### src/rtl/display_scan_controller_if.sv
// Handshake and display bus of the four-digit multiplexed seven-segment scan controller.
interface display_scan_controller_if;
  logic [15:0] data_in;
  logic        load;
  logic        ready;
  logic        lzb;
  logic        disp_en;
  logic [3:0]  an;
  logic [6:0]  sseg;
  logic        frame_done;
  logic        overrun;

  modport master (
    output data_in, load, lzb, disp_en,
    input  ready, an, sseg, frame_done, overrun
  );

  modport slave (
    input  data_in, load, lzb, disp_en,
    output ready, an, sseg, frame_done, overrun
  );
endinterface

### src/rtl/display_scan_controller.sv
// Four-digit multiplexed seven-segment scanner with a shadow register that is
// swapped into the displayed register only at frame boundaries (tear-free).
module display_scan_controller #(
  parameter int DIGIT_CYCLES = 4,
  parameter int BLANK_CYCLES = 1
) (
  input  logic                       clk,
  input  logic                       reset,
  display_scan_controller_if.slave   bus
);

  localparam int CNT_MAX = (DIGIT_CYCLES > BLANK_CYCLES) ? DIGIT_CYCLES : BLANK_CYCLES;
  localparam int CW      = (CNT_MAX > 1) ? $clog2(CNT_MAX) : 1;

  typedef enum logic {SHOW, BLANK} state_t;

  state_t        state, nxt_state;
  logic [1:0]    idx, nxt_idx;
  logic [CW-1:0] cnt, nxt_cnt;
  logic [15:0]   displayed, shadow, nxt_disp;
  logic          pending, nxt_pending;
  logic          slot_end, boundary, accept, visible, lz_blank;
  logic [3:0]    nibble;
  logic [3:0]    nxt_an;
  logic [6:0]    nxt_sseg;

  function automatic logic [6:0] hex_code(input logic [3:0] v);
    case (v)
      4'h0: hex_code = 7'h40;
      4'h1: hex_code = 7'h79;
      4'h2: hex_code = 7'h24;
      4'h3: hex_code = 7'h30;
      4'h4: hex_code = 7'h19;
      4'h5: hex_code = 7'h12;
      4'h6: hex_code = 7'h02;
      4'h7: hex_code = 7'h78;
      4'h8: hex_code = 7'h00;
      4'h9: hex_code = 7'h10;
      4'hA: hex_code = 7'h08;
      4'hB: hex_code = 7'h03;
      4'hC: hex_code = 7'h46;
      4'hD: hex_code = 7'h21;
      4'hE: hex_code = 7'h06;
      default: hex_code = 7'h0E;
    endcase
  endfunction

  // Outputs are registered from the next-state values so they line up with the state they describe.
  always_comb begin
    slot_end    = (state == SHOW) ? (cnt == CW'(DIGIT_CYCLES - 1))
                                  : (cnt == CW'(BLANK_CYCLES - 1));
    boundary    = (state == BLANK) && (idx == 2'd3) && slot_end;
    accept      = bus.load && bus.ready;
    nxt_state   = state;
    nxt_idx     = idx;
    nxt_cnt     = cnt + CW'(1);
    if (slot_end) begin
      nxt_cnt = '0;
      if (state == SHOW) begin
        nxt_state = BLANK;
      end else begin
        nxt_state = SHOW;
        nxt_idx   = idx + 2'd1;
      end
    end
    nxt_disp    = (boundary && pending) ? shadow : displayed;
    nxt_pending = accept ? 1'b1 : (boundary ? 1'b0 : pending);

    nibble = nxt_disp[{nxt_idx, 2'b00} +: 4];
    case (nxt_idx)
      2'd1:    lz_blank = (nxt_disp[15:4] == 12'h000);
      2'd2:    lz_blank = (nxt_disp[15:8] == 8'h00);
      2'd3:    lz_blank = (nxt_disp[15:12] == 4'h0);
      default: lz_blank = 1'b0;
    endcase
    visible  = (nxt_state == SHOW) && bus.disp_en && !(bus.lzb && lz_blank);
    nxt_an   = visible ? ~(4'b0001 << nxt_idx) : 4'hF;
    nxt_sseg = visible ? hex_code(nibble) : 7'h7F;
  end

  always_ff @(posedge clk) begin
    if (reset) begin
      state          <= BLANK;
      idx            <= 2'd3;
      cnt            <= '0;
      displayed      <= 16'h0000;
      shadow         <= 16'h0000;
      pending        <= 1'b0;
      bus.overrun    <= 1'b0;
      bus.ready      <= 1'b1;
      bus.frame_done <= 1'b0;
      bus.an         <= 4'hF;
      bus.sseg       <= 7'h7F;
    end else begin
      state          <= nxt_state;
      idx            <= nxt_idx;
      cnt            <= nxt_cnt;
      displayed      <= nxt_disp;
      pending        <= nxt_pending;
      if (accept) shadow <= bus.data_in;
      if (bus.load && !bus.ready) bus.overrun <= 1'b1;
      bus.ready      <= !nxt_pending;
      bus.frame_done <= boundary;
      bus.an         <= nxt_an;
      bus.sseg       <= nxt_sseg;
    end
  end

endmodule
### src/flat_wrapper.sv
// flat-port wrapper written by rule: the top's interface ports become plain ports
module display_scan_controller_flat 
#(
  parameter int DIGIT_CYCLES = 4,
  parameter int BLANK_CYCLES = 1
)
  (clk, reset, bus_data_in, bus_load, bus_lzb, bus_disp_en, bus_ready, bus_an, bus_sseg, bus_frame_done, bus_overrun);
  display_scan_controller_if bus_i ();
  input  logic clk;
  input  logic reset;
  input wire logic [$bits(bus_i.data_in)-1:0] bus_data_in;
  input wire logic [$bits(bus_i.load)-1:0] bus_load;
  input wire logic [$bits(bus_i.lzb)-1:0] bus_lzb;
  input wire logic [$bits(bus_i.disp_en)-1:0] bus_disp_en;
  output wire logic [$bits(bus_i.ready)-1:0] bus_ready;
  output wire logic [$bits(bus_i.an)-1:0] bus_an;
  output wire logic [$bits(bus_i.sseg)-1:0] bus_sseg;
  output wire logic [$bits(bus_i.frame_done)-1:0] bus_frame_done;
  output wire logic [$bits(bus_i.overrun)-1:0] bus_overrun;
  assign bus_i.data_in = bus_data_in;
  assign bus_i.load = bus_load;
  assign bus_i.lzb = bus_lzb;
  assign bus_i.disp_en = bus_disp_en;
  assign bus_ready = bus_i.ready;
  assign bus_an = bus_i.an;
  assign bus_sseg = bus_i.sseg;
  assign bus_frame_done = bus_i.frame_done;
  assign bus_overrun = bus_i.overrun;
  display_scan_controller #(.DIGIT_CYCLES(DIGIT_CYCLES), .BLANK_CYCLES(BLANK_CYCLES)) u_core (.clk(clk), .reset(reset), .bus(bus_i));
endmodule
### config.mk
export PLATFORM = asap7
export DESIGN_NAME = display_scan_controller_flat
export DESIGN_NICKNAME = d
export VERILOG_FILES = /design/src/rtl/display_scan_controller_if.sv /design/src/rtl/display_scan_controller.sv /design/src/flat_wrapper.sv
export SDC_FILE = /design/constraint.sdc
export NUM_CORES = 1
export LEC_CHECK = 0
export ABC_CLOCK_PERIOD_IN_PS = 1620
export BUFFER_PORTS_ARGS = -buffer_cell BUFx2_ASAP7_75t_R
export CAP_MARGIN = 15
export CELL_PAD_IN_SITES_DETAIL_PLACEMENT = 0
export CELL_PAD_IN_SITES_GLOBAL_PLACEMENT = 2
export CORE_ASPECT_RATIO = 0.7
export CORE_MARGIN = 1
export CORE_UTILIZATION = 41
export CORNER = WC
export CTS_CLUSTER_DIAMETER = 50
export DETAILED_ROUTE_END_ITERATION = 10
export PLACE_DENSITY = 0.93
export RECOVER_POWER = 25
export SYNTH_ARGS = -nofsm -noshare
export SYNTH_HDL_FRONTEND = slang
export SYNTH_SLANG_ARGS = --single-unit
### constraint.sdc
# times in ps, capacitances in fF
create_clock -name clk -period 1620 [get_ports clk]
set_clock_uncertainty 10 [all_clocks]
set_input_delay 0 -clock clk [delete_from_list [all_inputs] [get_ports clk]]
set_output_delay 0 -clock clk [all_outputs]
set_load 3 [all_outputs]
### After elaboration in Yosys (flattened, before gate mapping)

Memories as Yosys holds them, arrays and structs flattened. A register that Yosys moved wholly into a read port is not among the register bits.
Cells that the tools add are included.
Widths: inputs -> output; s select.

* multiplexer cells: 9
* $add $sub $neg: 2
* equality and inequality tests: 5
* bitwise logic cells: 3
* shift operators: 2
* reductions and logical operators: 17

Operators with widths (number)
* $mux 16: 1
* $shiftx 16x5->4: 1
* $logic_not 12->1: 1
* $eq 2x2->1 const B: 4
* $logic_and 1x1->1: 8
* $logic_not 8->1: 1
* $mux 1: 5
* $add 2x1->2 const B: 2
* $logic_not 4->1: 1
* $mux 2: 2
* $not 4->4: 1
* $reduce_or 2->1: 2
* $shl 1x2->4 const A: 1
* $logic_not 1->1: 3
* $pmux 1 s3: 1
* $eq 2x1->1 const B: 1
* $logic_not 2->1: 1
* $not 1->1: 2

* output and inout port bits: 14
* memories kept: 1
* input bits: 21
* register bits after elaboration: 45
* bits in read-only memories: 112

Memories
* (no name shown): words 16, bits a word 7, read ports 1, clocked after Yosys merged registers in 1, write ports 0, RTL line display_scan_controller.sv:28 `case (v)`

### Logic depth before layout (Yosys ltp)

Gate-level depths: netlist of run 1.

* depth in word-level cells: 12
* depth in mapped cells: 11

### Worst setup path before layout of run 1

OpenSTA, ideal clock, no wires.

* kind: register to register
* start point: register u_core.idx[0]
* end point: register, netlist name u_core.bus.sseg[1]
* required time: 1599.7 ps
* setup time: 10.3 ps
* stages on the path, launching flop included: 11
* arrival time: 559.7 ps
* slack: 1040.0 ps
* cells stage by stage: DFFHQNx1 -> BUFx6f -> OR3x1 -> OR4x2 -> BUFx6f -> AO21x1 -> OA211x2 -> OA211x2 -> OR3x1 -> BUFx6f -> AO221x1

* cells in the longest elaborated chain, start to end: 12
* elaborated cells between the ends (all ways): 21

RTL lines
* from (decl): RTL line display_scan_controller.sv:18 `logic [1:0] idx, nxt_idx;`
* from (signal assigned): RTL line display_scan_controller.sv:96 `idx <= nxt_idx;`
* $eq 2x2->1: RTL line display_scan_controller.sv:52 `boundary = (state == BLANK) && (idx == 2'd3) && slot_end;`
* $logic_and 1x1->1 (2 in a row): RTL line display_scan_controller.sv:52
* $logic_and 1x1->1: RTL line display_scan_controller.sv:66 `nxt_disp = (boundary && pending) ? shadow : displayed;`
* $mux 16: RTL line display_scan_controller.sv:66
* $logic_not 12->1 (tied with other cells): RTL line display_scan_controller.sv:71 `2'd1: lz_blank = (nxt_disp[15:4] == 12'h000);`
* $pmux 1 s3: RTL line display_scan_controller.sv:70 `case (nxt_idx)`
* $logic_and 1x1->1: RTL line display_scan_controller.sv:76 `visible = (nxt_state == SHOW) && bus.disp_en && !(bus.lzb && lz_blank);`
* $logic_not 1->1: RTL line display_scan_controller.sv:76
* $logic_and 1x1->1: RTL line display_scan_controller.sv:76
* $not 1->1 (no line)
* $reduce_or 2->1 (no line)

Several ways; a longest one is shown, not always the timed one.
A chain may end at the register's enable or synchronous reset.

### Final worst setup path of run 1

* start point: register u_core.idx[1]
* end point: register, netlist name u_core.bus.sseg[0]

* cells in the longest elaborated chain, start to end: 12
* elaborated cells between the ends (all ways): 21

RTL lines (RTL line)
* $eq 2x2->1: display_scan_controller.sv:52
* $logic_and 1x1->1 (2 in a row): display_scan_controller.sv:52
* $logic_and 1x1->1: display_scan_controller.sv:66
* $mux 16: display_scan_controller.sv:66
* $logic_not 12->1 (tied with other cells): display_scan_controller.sv:71
* $pmux 1 s3: display_scan_controller.sv:70
* $logic_and 1x1->1: display_scan_controller.sv:76
* $logic_not 1->1: display_scan_controller.sv:76
* $logic_and 1x1->1: display_scan_controller.sv:76
* $not 1->1 (no line)
* $reduce_or 2->1 (no line)

Several ways; a longest one is shown, not always the timed one.

==> results of run 1 <==
## worst min-delay path, delay by kind of cell
kind | cells | cell delay, ps
AO/OA/AOI/OAI | 1 | 33
buffers and inverters | 2 | 60
AND/OR/NAND/NOR | 1 | 28
## worst max path at each step
stage	start	cells after the start	endpoint	slack (ps)
finish	u_core.idx[1]	8	u_core.bus.sseg[0]	915
global placement	u_core.idx[1]	8	u_core.bus.sseg[0]	938
detailed placement	u_core.idx[1]	8	u_core.bus.sseg[0]	927
CTS	u_core.idx[1]	8	u_core.bus.sseg[0]	921
global route	u_core.idx[0]	8	u_core.bus.sseg[0]	898
floorplan	u_core.idx[0]	10	u_core.bus.sseg[1]	1040
## area by class of cell
type | instances | area share
timing repair buffer | 82 | 0.139
clock buffer | 8 | 0.0180
multi-input combinational | 175 | 0.419
tap | 58 | 0.0393
inverter | 32 | 0.0325
sequential | 52 | 0.353
## what timing repair did
item                                    in CTS  in global routing
hold endpoints to repair                    27                  4
hold buffers                                42                  4
endpoints found under the setup margin       0                  0
## per-layer routing
layer / global-route usage / wire, um
M7: 0 / 0
M6: 0 / 0
M5: 0.0193 / 20
M4: 0.0255 / 59
M3: 0.115 / 294
M2: 0.159 / 301
## Yosys cell counts, drive strengths merged, types with 3 or more instances
library cell	count	area share
OR2	6	0.014
NOR3	6	0.025
INV	32	0.037
OA21	4	0.011
DFFHQN	52	0.40
OR4	3	0.0085
OR3	21	0.048
AND3	7	0.016
AO21	19	0.044
OA211	32	0.098
NAND2	24	0.055
AND4	8	0.022
AOI21	3	0.0092
NOR2	10	0.023
XNOR2	4	0.017
BUF	43	0.089
AND2	17	0.041
## stage by stage
stage	total power, mW	setup WS (ps)
after global routing	0.110	898
after global placement	0.0902	938
final	0.106	915
after CTS	0.106	921
after detailed placement	0.0904	927
after floorplan	0.0871	1040
## logic make-up after synthesis
logic type / Yosys count / synth area share
compound gates: 64 / 0.187
xor+xnor: 5 / 0.0211
fa+ha+maj: 1 / 0.00346
buf+inv: 75 / 0.126
flops: 52 / 0.400
simple gates: 105 / 0.263
## flip-flops by register name, indices dropped and copies added (netlist names)
name	count
u_core.bus.overrun	1
u_core.bus.frame_done	1
u_core.displayed	16
u_core.idx	2
u_core.shadow	16
u_core.bus.an	4
u_core.pending	1
u_core.cnt	2
u_core.bus.ready	1
u_core.bus.sseg	7
u_core.state	1
## where the power goes
part	internal (mW)	switching (mW)	total (mW)
combinational	0.0243	0.0247	0.0493
clock	0.00619	0.00890	0.0151
sequential	0.0376	0.00394	0.0417
total	0.0681	0.0375	0.106
==> results.cfg, run 1 <==
[outcome]
status = finished, final reports clean

[setup_path]
crit_buf_inv = 0
r2r_slack_ps = 915
cp_top_family = simple AND/OR/NAND/NOR gates
cpMaxStageDelayCell = DFFHQNx1
slowest_delay_ps = 138
cp.required_ps = 1691
cp.arrival_ps = 776
startpoint_type = flip-flop
path_class = reg2reg
cp-end-kind = flip-flop
reg2reg_to = u_core.bus.sseg[0]
rr_startpoint = u_core.idx[1]
worstPathCellList = OR3x1 -> OR4x2 -> AO32x1 -> OA211x2 -> NOR2x1 -> NOR2x1 -> OA211x2 -> OR4x1
r2r_cells = 8
cp_max_fo = 25

[power_and_ir_drop]
vdd_drop_max_mv = 0.555
cellPowerDensity_nw_per_um2 = 2470
p_leak_nw = 500

[worst_hold_path]
hold_path.class = in2reg
hp-start = bus_load
hold_end = u_core.bus.overrun
whs_path_depth = 4

[finish]
instances_no_fill = 407
n_antenna_cell = 0
drive_above_1_share = 0.453
final_common_cell = BUFx2
postLayoutCoreUtil = 0.480
multi_input_area_um2 = 18.0
final_cell_mix = 84 x BUFx2, 52 x DFFHQNx1, 32 x INVx1, 32 x OA211x2, 24 x NAND2x1
fin_nets = 369
regArea_um2 = 15.2
final_area_um2 = 43.0
fillers = 484
area_growth_pct = 13.4

[logic_synthesis]
syn_avg_cell_area_um2 = 0.126
ys_warn_count = 1
synth_cell_types = 31
syn_nets = 323
ys_seq_area_frac = 0.400
synthArstFlopShare = 0
synth-seq-cells = 52
syn_inst = 302
synth_flop_cell = DFFHQNx1
syn-cell-area_um2 = 37.9

[placement]
dp.cells = 353
place.gp.congestion = 0.548
hpwl_um = 478
placed_area_um2 = 38.9
portBuffers = 34

[global_route]
grt_pass1_vias = 2498
grt_pass1_wl_mm = 1.13
grt_use_total = 0.0650
grt_max_degree = 32
gr-total-overflow = 0

[floorplan]
dieArea_um2 = 136
die_w_um = 13.5
ios = 35
core_area_um2 = 89.6
die_y_um = 10.0
initial_core_util = 0.423
fp-row-count = 29

[run]
maxCapViolCount = 0

[clocking]
cts-root-buf = BUFx4
cts_setup_buffers = 0
cts_tree = built
clk_latency_ps = 84
clock-sinks = 52
htreeDepth = 2
cts_resized = 0
cts_buffers = 5
clkTransAtPathRegs_ps = 41
cts_buffer_depth = 2

[timing]
fin_crit_ps = 705
setup_viol = 0
drv_slew = 0
tightest_slew_ps = 156
timing.final.crit_share = 0.435
tns_ps = 0
rsz0062_at_grt = false
hold_viol_final = 0
max_slew_margin = 0.511
fmax_mhz = 1420
timing.hold.ws_ps = 1.30

[routing]
wl_per_cell_um = 1.66
drt-initial-drc-count = 73
drt_first_pass_iters = 4
drt_wl_total_um = 676
ant_nets = 0
avgViaCountPerCell = 6.44
drc_errors = 0
dr_total_vias = 2621
Power figures use the tool's default switching activity.
==> run 2: changes to the inputs <==
--- a/config.mk
+++ b/config.mk
@@ -5,18 +5,19 @@
 export SDC_FILE = /design/constraint.sdc
 export NUM_CORES = 1
 export LEC_CHECK = 0
-export ABC_CLOCK_PERIOD_IN_PS = 1620
+export ABC_AREA = 1
+export ABC_CLOCK_PERIOD_IN_PS = 590
 export BUFFER_PORTS_ARGS = -buffer_cell BUFx2_ASAP7_75t_R
 export CAP_MARGIN = 15
 export CELL_PAD_IN_SITES_DETAIL_PLACEMENT = 0
 export CELL_PAD_IN_SITES_GLOBAL_PLACEMENT = 2
 export CORE_ASPECT_RATIO = 0.7
 export CORE_MARGIN = 1
-export CORE_UTILIZATION = 41
+export CORE_UTILIZATION = 35
 export CORNER = WC
 export CTS_CLUSTER_DIAMETER = 50
 export DETAILED_ROUTE_END_ITERATION = 10
-export PLACE_DENSITY = 0.93
+export PLACE_DENSITY = 0.84
 export RECOVER_POWER = 25
 export SYNTH_ARGS = -nofsm -noshare
 export SYNTH_HDL_FRONTEND = slang
==> constraint.sdc (replaced) <==
# times in ps, capacitances in fF
create_clock -name clk -period 590 [get_ports clk]
set_clock_uncertainty 10 [all_clocks]
set_input_delay 0 -clock clk [delete_from_list [all_inputs] [get_ports clk]]
set_output_delay 0 -clock clk [all_outputs]
set_load 3 [all_outputs]
==> run 2 against run 1 <==
Critical endpoint unchanged. Non-clock buffer count rose by 16. Clock power rose to 3.0 times the previous value. Count of clock-buffer cells in the layout shrank 1. Global-route usage decreased by 0.93 points. Power is 100% higher. Critical path type unchanged.
==> results.cfg, run 2 <==
[floorplan]
initial_core_util = 0.364
fp-row-count = 33
core_area_um2 = 117
dieArea_um2 = 171
die_y_um = 11.2
die_w_um = 15.2
ios = 35

[outcome]
status = finished, final reports clean

[setup_path]
r2r_cells = 11
critical_path.startpoint = u_core.cnt[1]
rr_startpoint = u_core.cnt[1]
cp_top_family = simple AND/OR/NAND/NOR gates
worstPathCellList = NAND2x1 -> OAI21x1 -> AND3x1 -> INVx2 -> AOI21x1 -> NOR2x1 -> NAND2x2 -> NAND2x2 -> AOI21x1 -> OAI21x1 -> NAND2x2
slowest_delay_ps = 107
r2r_slack_ps = 23
cp_max_fo = 5
cpMaxStageDelayCell = DFFHQNx1
crit_top_cell = NAND2x2
cp.arrival_ps = 626
crit_end = u_core.bus.sseg[0]
cp.required_ps = 649
reg2reg_to = u_core.bus.sseg[0]
startpoint_type = flip-flop
cp-end-kind = flip-flop
path_class = reg2reg
cp.depth = 11
crit_buf_inv = 1

[global_route]
grt_pass1_vias = 2683
use_m3 = 0.0969
gr-total-overflow = 0
grt-busiest-layer = M2
grt_pass1_wl_mm = 1.22
grt_use_m4 = 0.0209
use_m2 = 0.144
grt_use_total = 0.0557
grt_max_degree = 29

[clocking]
cts_resized = 0
cts_buffer_depth = 2
clkTransAtPathRegs_ps = 43
cts-root-buf = BUFx4
htreeDepth = 2
cts_tree = built
clock-sinks = 52
cts_buffers = 5
clk_latency_ps = 85

[power_and_ir_drop]
switching_share = 0.355
internal_power_mw = 0.138
p_leak_nw = 582
vdd_drop_max_mv = 1.30
cellPowerDensity_nw_per_um2 = 4250
pwr-share-clk = 0.208
p_comb_frac = 0.345
switching_power_mw = 0.0762
seq_power_share = 0.447

[logic_synthesis]
synth_most_common_cell = DFFHQNx1
synth-seq-cells = 52
ys_top_cells_by_area = DFFHQNx1 36%, OAI21x1 8.5%, NAND2x1 8.0%
syn_inst = 331
ys_warn_count = 1
syn_nets = 352
yosys.area.top_type = DFFHQNx1
ys_seq_area_frac = 0.356
synthArstFlopShare = 0
synth_common_cells = 52 x DFFHQNx1, 41 x INVx1, 39 x NAND2x1
syn-cell-area_um2 = 42.6
synth_flop_cell = DFFHQNx1
synth_cell_types = 25
netlist.area_leader.share = 0.356
syn_avg_cell_area_um2 = 0.129

[timing]
rsz0062_at_grt = false
timing.final.crit_share = 0.961
drv_slew = 0
hold_viol_final = 0
fmax_mhz = 1760
tns_ps = 0
fin_crit_ps = 567
tightest_slew_ps = 185
max_slew_margin = 0.420
setup_viol = 0

[run]
maxCapViolCount = 0

[routing]
drt-initial-drc-count = 58
dr_total_vias = 2834
drt_wl_total_um = 742
wl_per_cell_um = 1.55
avgViaCountPerCell = 5.90
drc_errors = 0
ant_nets = 0
drt_first_pass_iters = 2

[placement]
place.gp.congestion = 0.557
portBuffers = 34
placed_area_um2 = 45.4
hpwl_um = 572

[finish]
fillers = 610
fin_nets = 434
final_area_um2 = 50.5
drive_above_1_share = 0.389
area_growth_pct = 18.5
reg.largest.list = u_core.displayed (16), u_core.shadow (16), u_core.bus.sseg (7)
n_antenna_cell = 0
final_cell_mix = 95 x BUFx2, 52 x DFFHQNx1, 40 x INVx1
postLayoutCoreUtil = 0.432
final_common_cell = BUFx2

[worst_hold_path]
hold_path.class = in2reg
==> run 2: cell count changes after synthesis, moves of 8 or more <==
cell     previous run  this run
OR3x1              21         0
AND4x1              8         0
AOI21x1             3        24
NAND2x2             0        11
BUFx2              39        15
NOR2x1             10        36
OA211x2            32         8
AO21x1             18         7
OAI21x1             0        31
NAND2x1            24        39
INVx1              32        41
==> run 2: worst register-to-register path: cells and delay by family (launching register included) <==
family | cells | stage delay, ps
simple gates | 6 | 254
compound gates | 4 | 137
flops | 1 | 107
buf+inv | 1 | 45
==> run 2: stage by stage <==
stage	instances	hold slack, ps	setup WS (ps)	total power [mW]
after floorplan	331	0.0116	75.6	0.162
after global routing	480	3.39	0.0253	0.222
after global placement	415	29.8	20.0	0.167
after detailed placement	415	30.7	10.5	0.167
final	480	2.83	23.2	0.215
after CTS	475	0.248	7.70	0.215
==> run 2: metal layers <==
layer / routed length [um] / part of all wire
M7: 0 / 0
M5: 14 / 0.019
M4: 48 / 0.065
M6: 0 / 0
M2: 356 / 0.48
M3: 322 / 0.43
==> run 2: layout make-up <==
class | count | area, um^2 | share of cell area
Sequential cell | 52 | 15.2 | 0.300
Tap cell | 66 | 1.92 | 0.0381
Clock buffer | 7 | 0.787 | 0.0156
Inverter | 46 | 2.11 | 0.0419
Clock inverter | 1 | 0.0729 | 0.00144
Multi-Input combinational cell | 210 | 23.1 | 0.458
Timing Repair Buffer | 98 | 7.32 | 0.145
==> run 2: cell families after synthesis <==
kind of cell,Yosys count,share of synthesized area
buffers and inverters,69,0.102
and+or+nand+nor,127,0.322
DFF,52,0.356
AOI/OAI and AO/OA,83,0.220
==> run 2: power by group through the flow <==
stage          Clock (mW)  Sequential, mW  Combinational [mW]
3_5_place_dp            0          0.0997              0.0675
5_1_grt            0.0483          0.0963              0.0777
3_3_place_gp            0          0.0997              0.0674
2_1_floorplan           0          0.0992              0.0627
4_1_cts            0.0459          0.0962              0.0728
6_report           0.0447          0.0959              0.0740
==> run 2: worst min path at each step <==
stage | startpoint | endpoint | cells past startpoint
3_3_place_gp | bus_data_in[10] | u_core.shadow[10] | 3
2_1_floorplan | bus_data_in[1] | u_core.shadow[1] | 2
5_1_grt | bus_disp_en | u_core.bus.sseg[4] | 6
3_5_place_dp | bus_data_in[10] | u_core.shadow[10] | 3
4_1_cts | bus_data_in[5] | u_core.shadow[5] | 4
6_report | bus_disp_en | u_core.bus.sseg[4] | 6
==> run 2: repair_timing <==
action | in CTS | in global routing
endpoints found under the setup margin | 0 | 10
hold buffers | 52 | 2
endpoints found under the hold margin | 24 | 2
setup buffers | 0 | 3
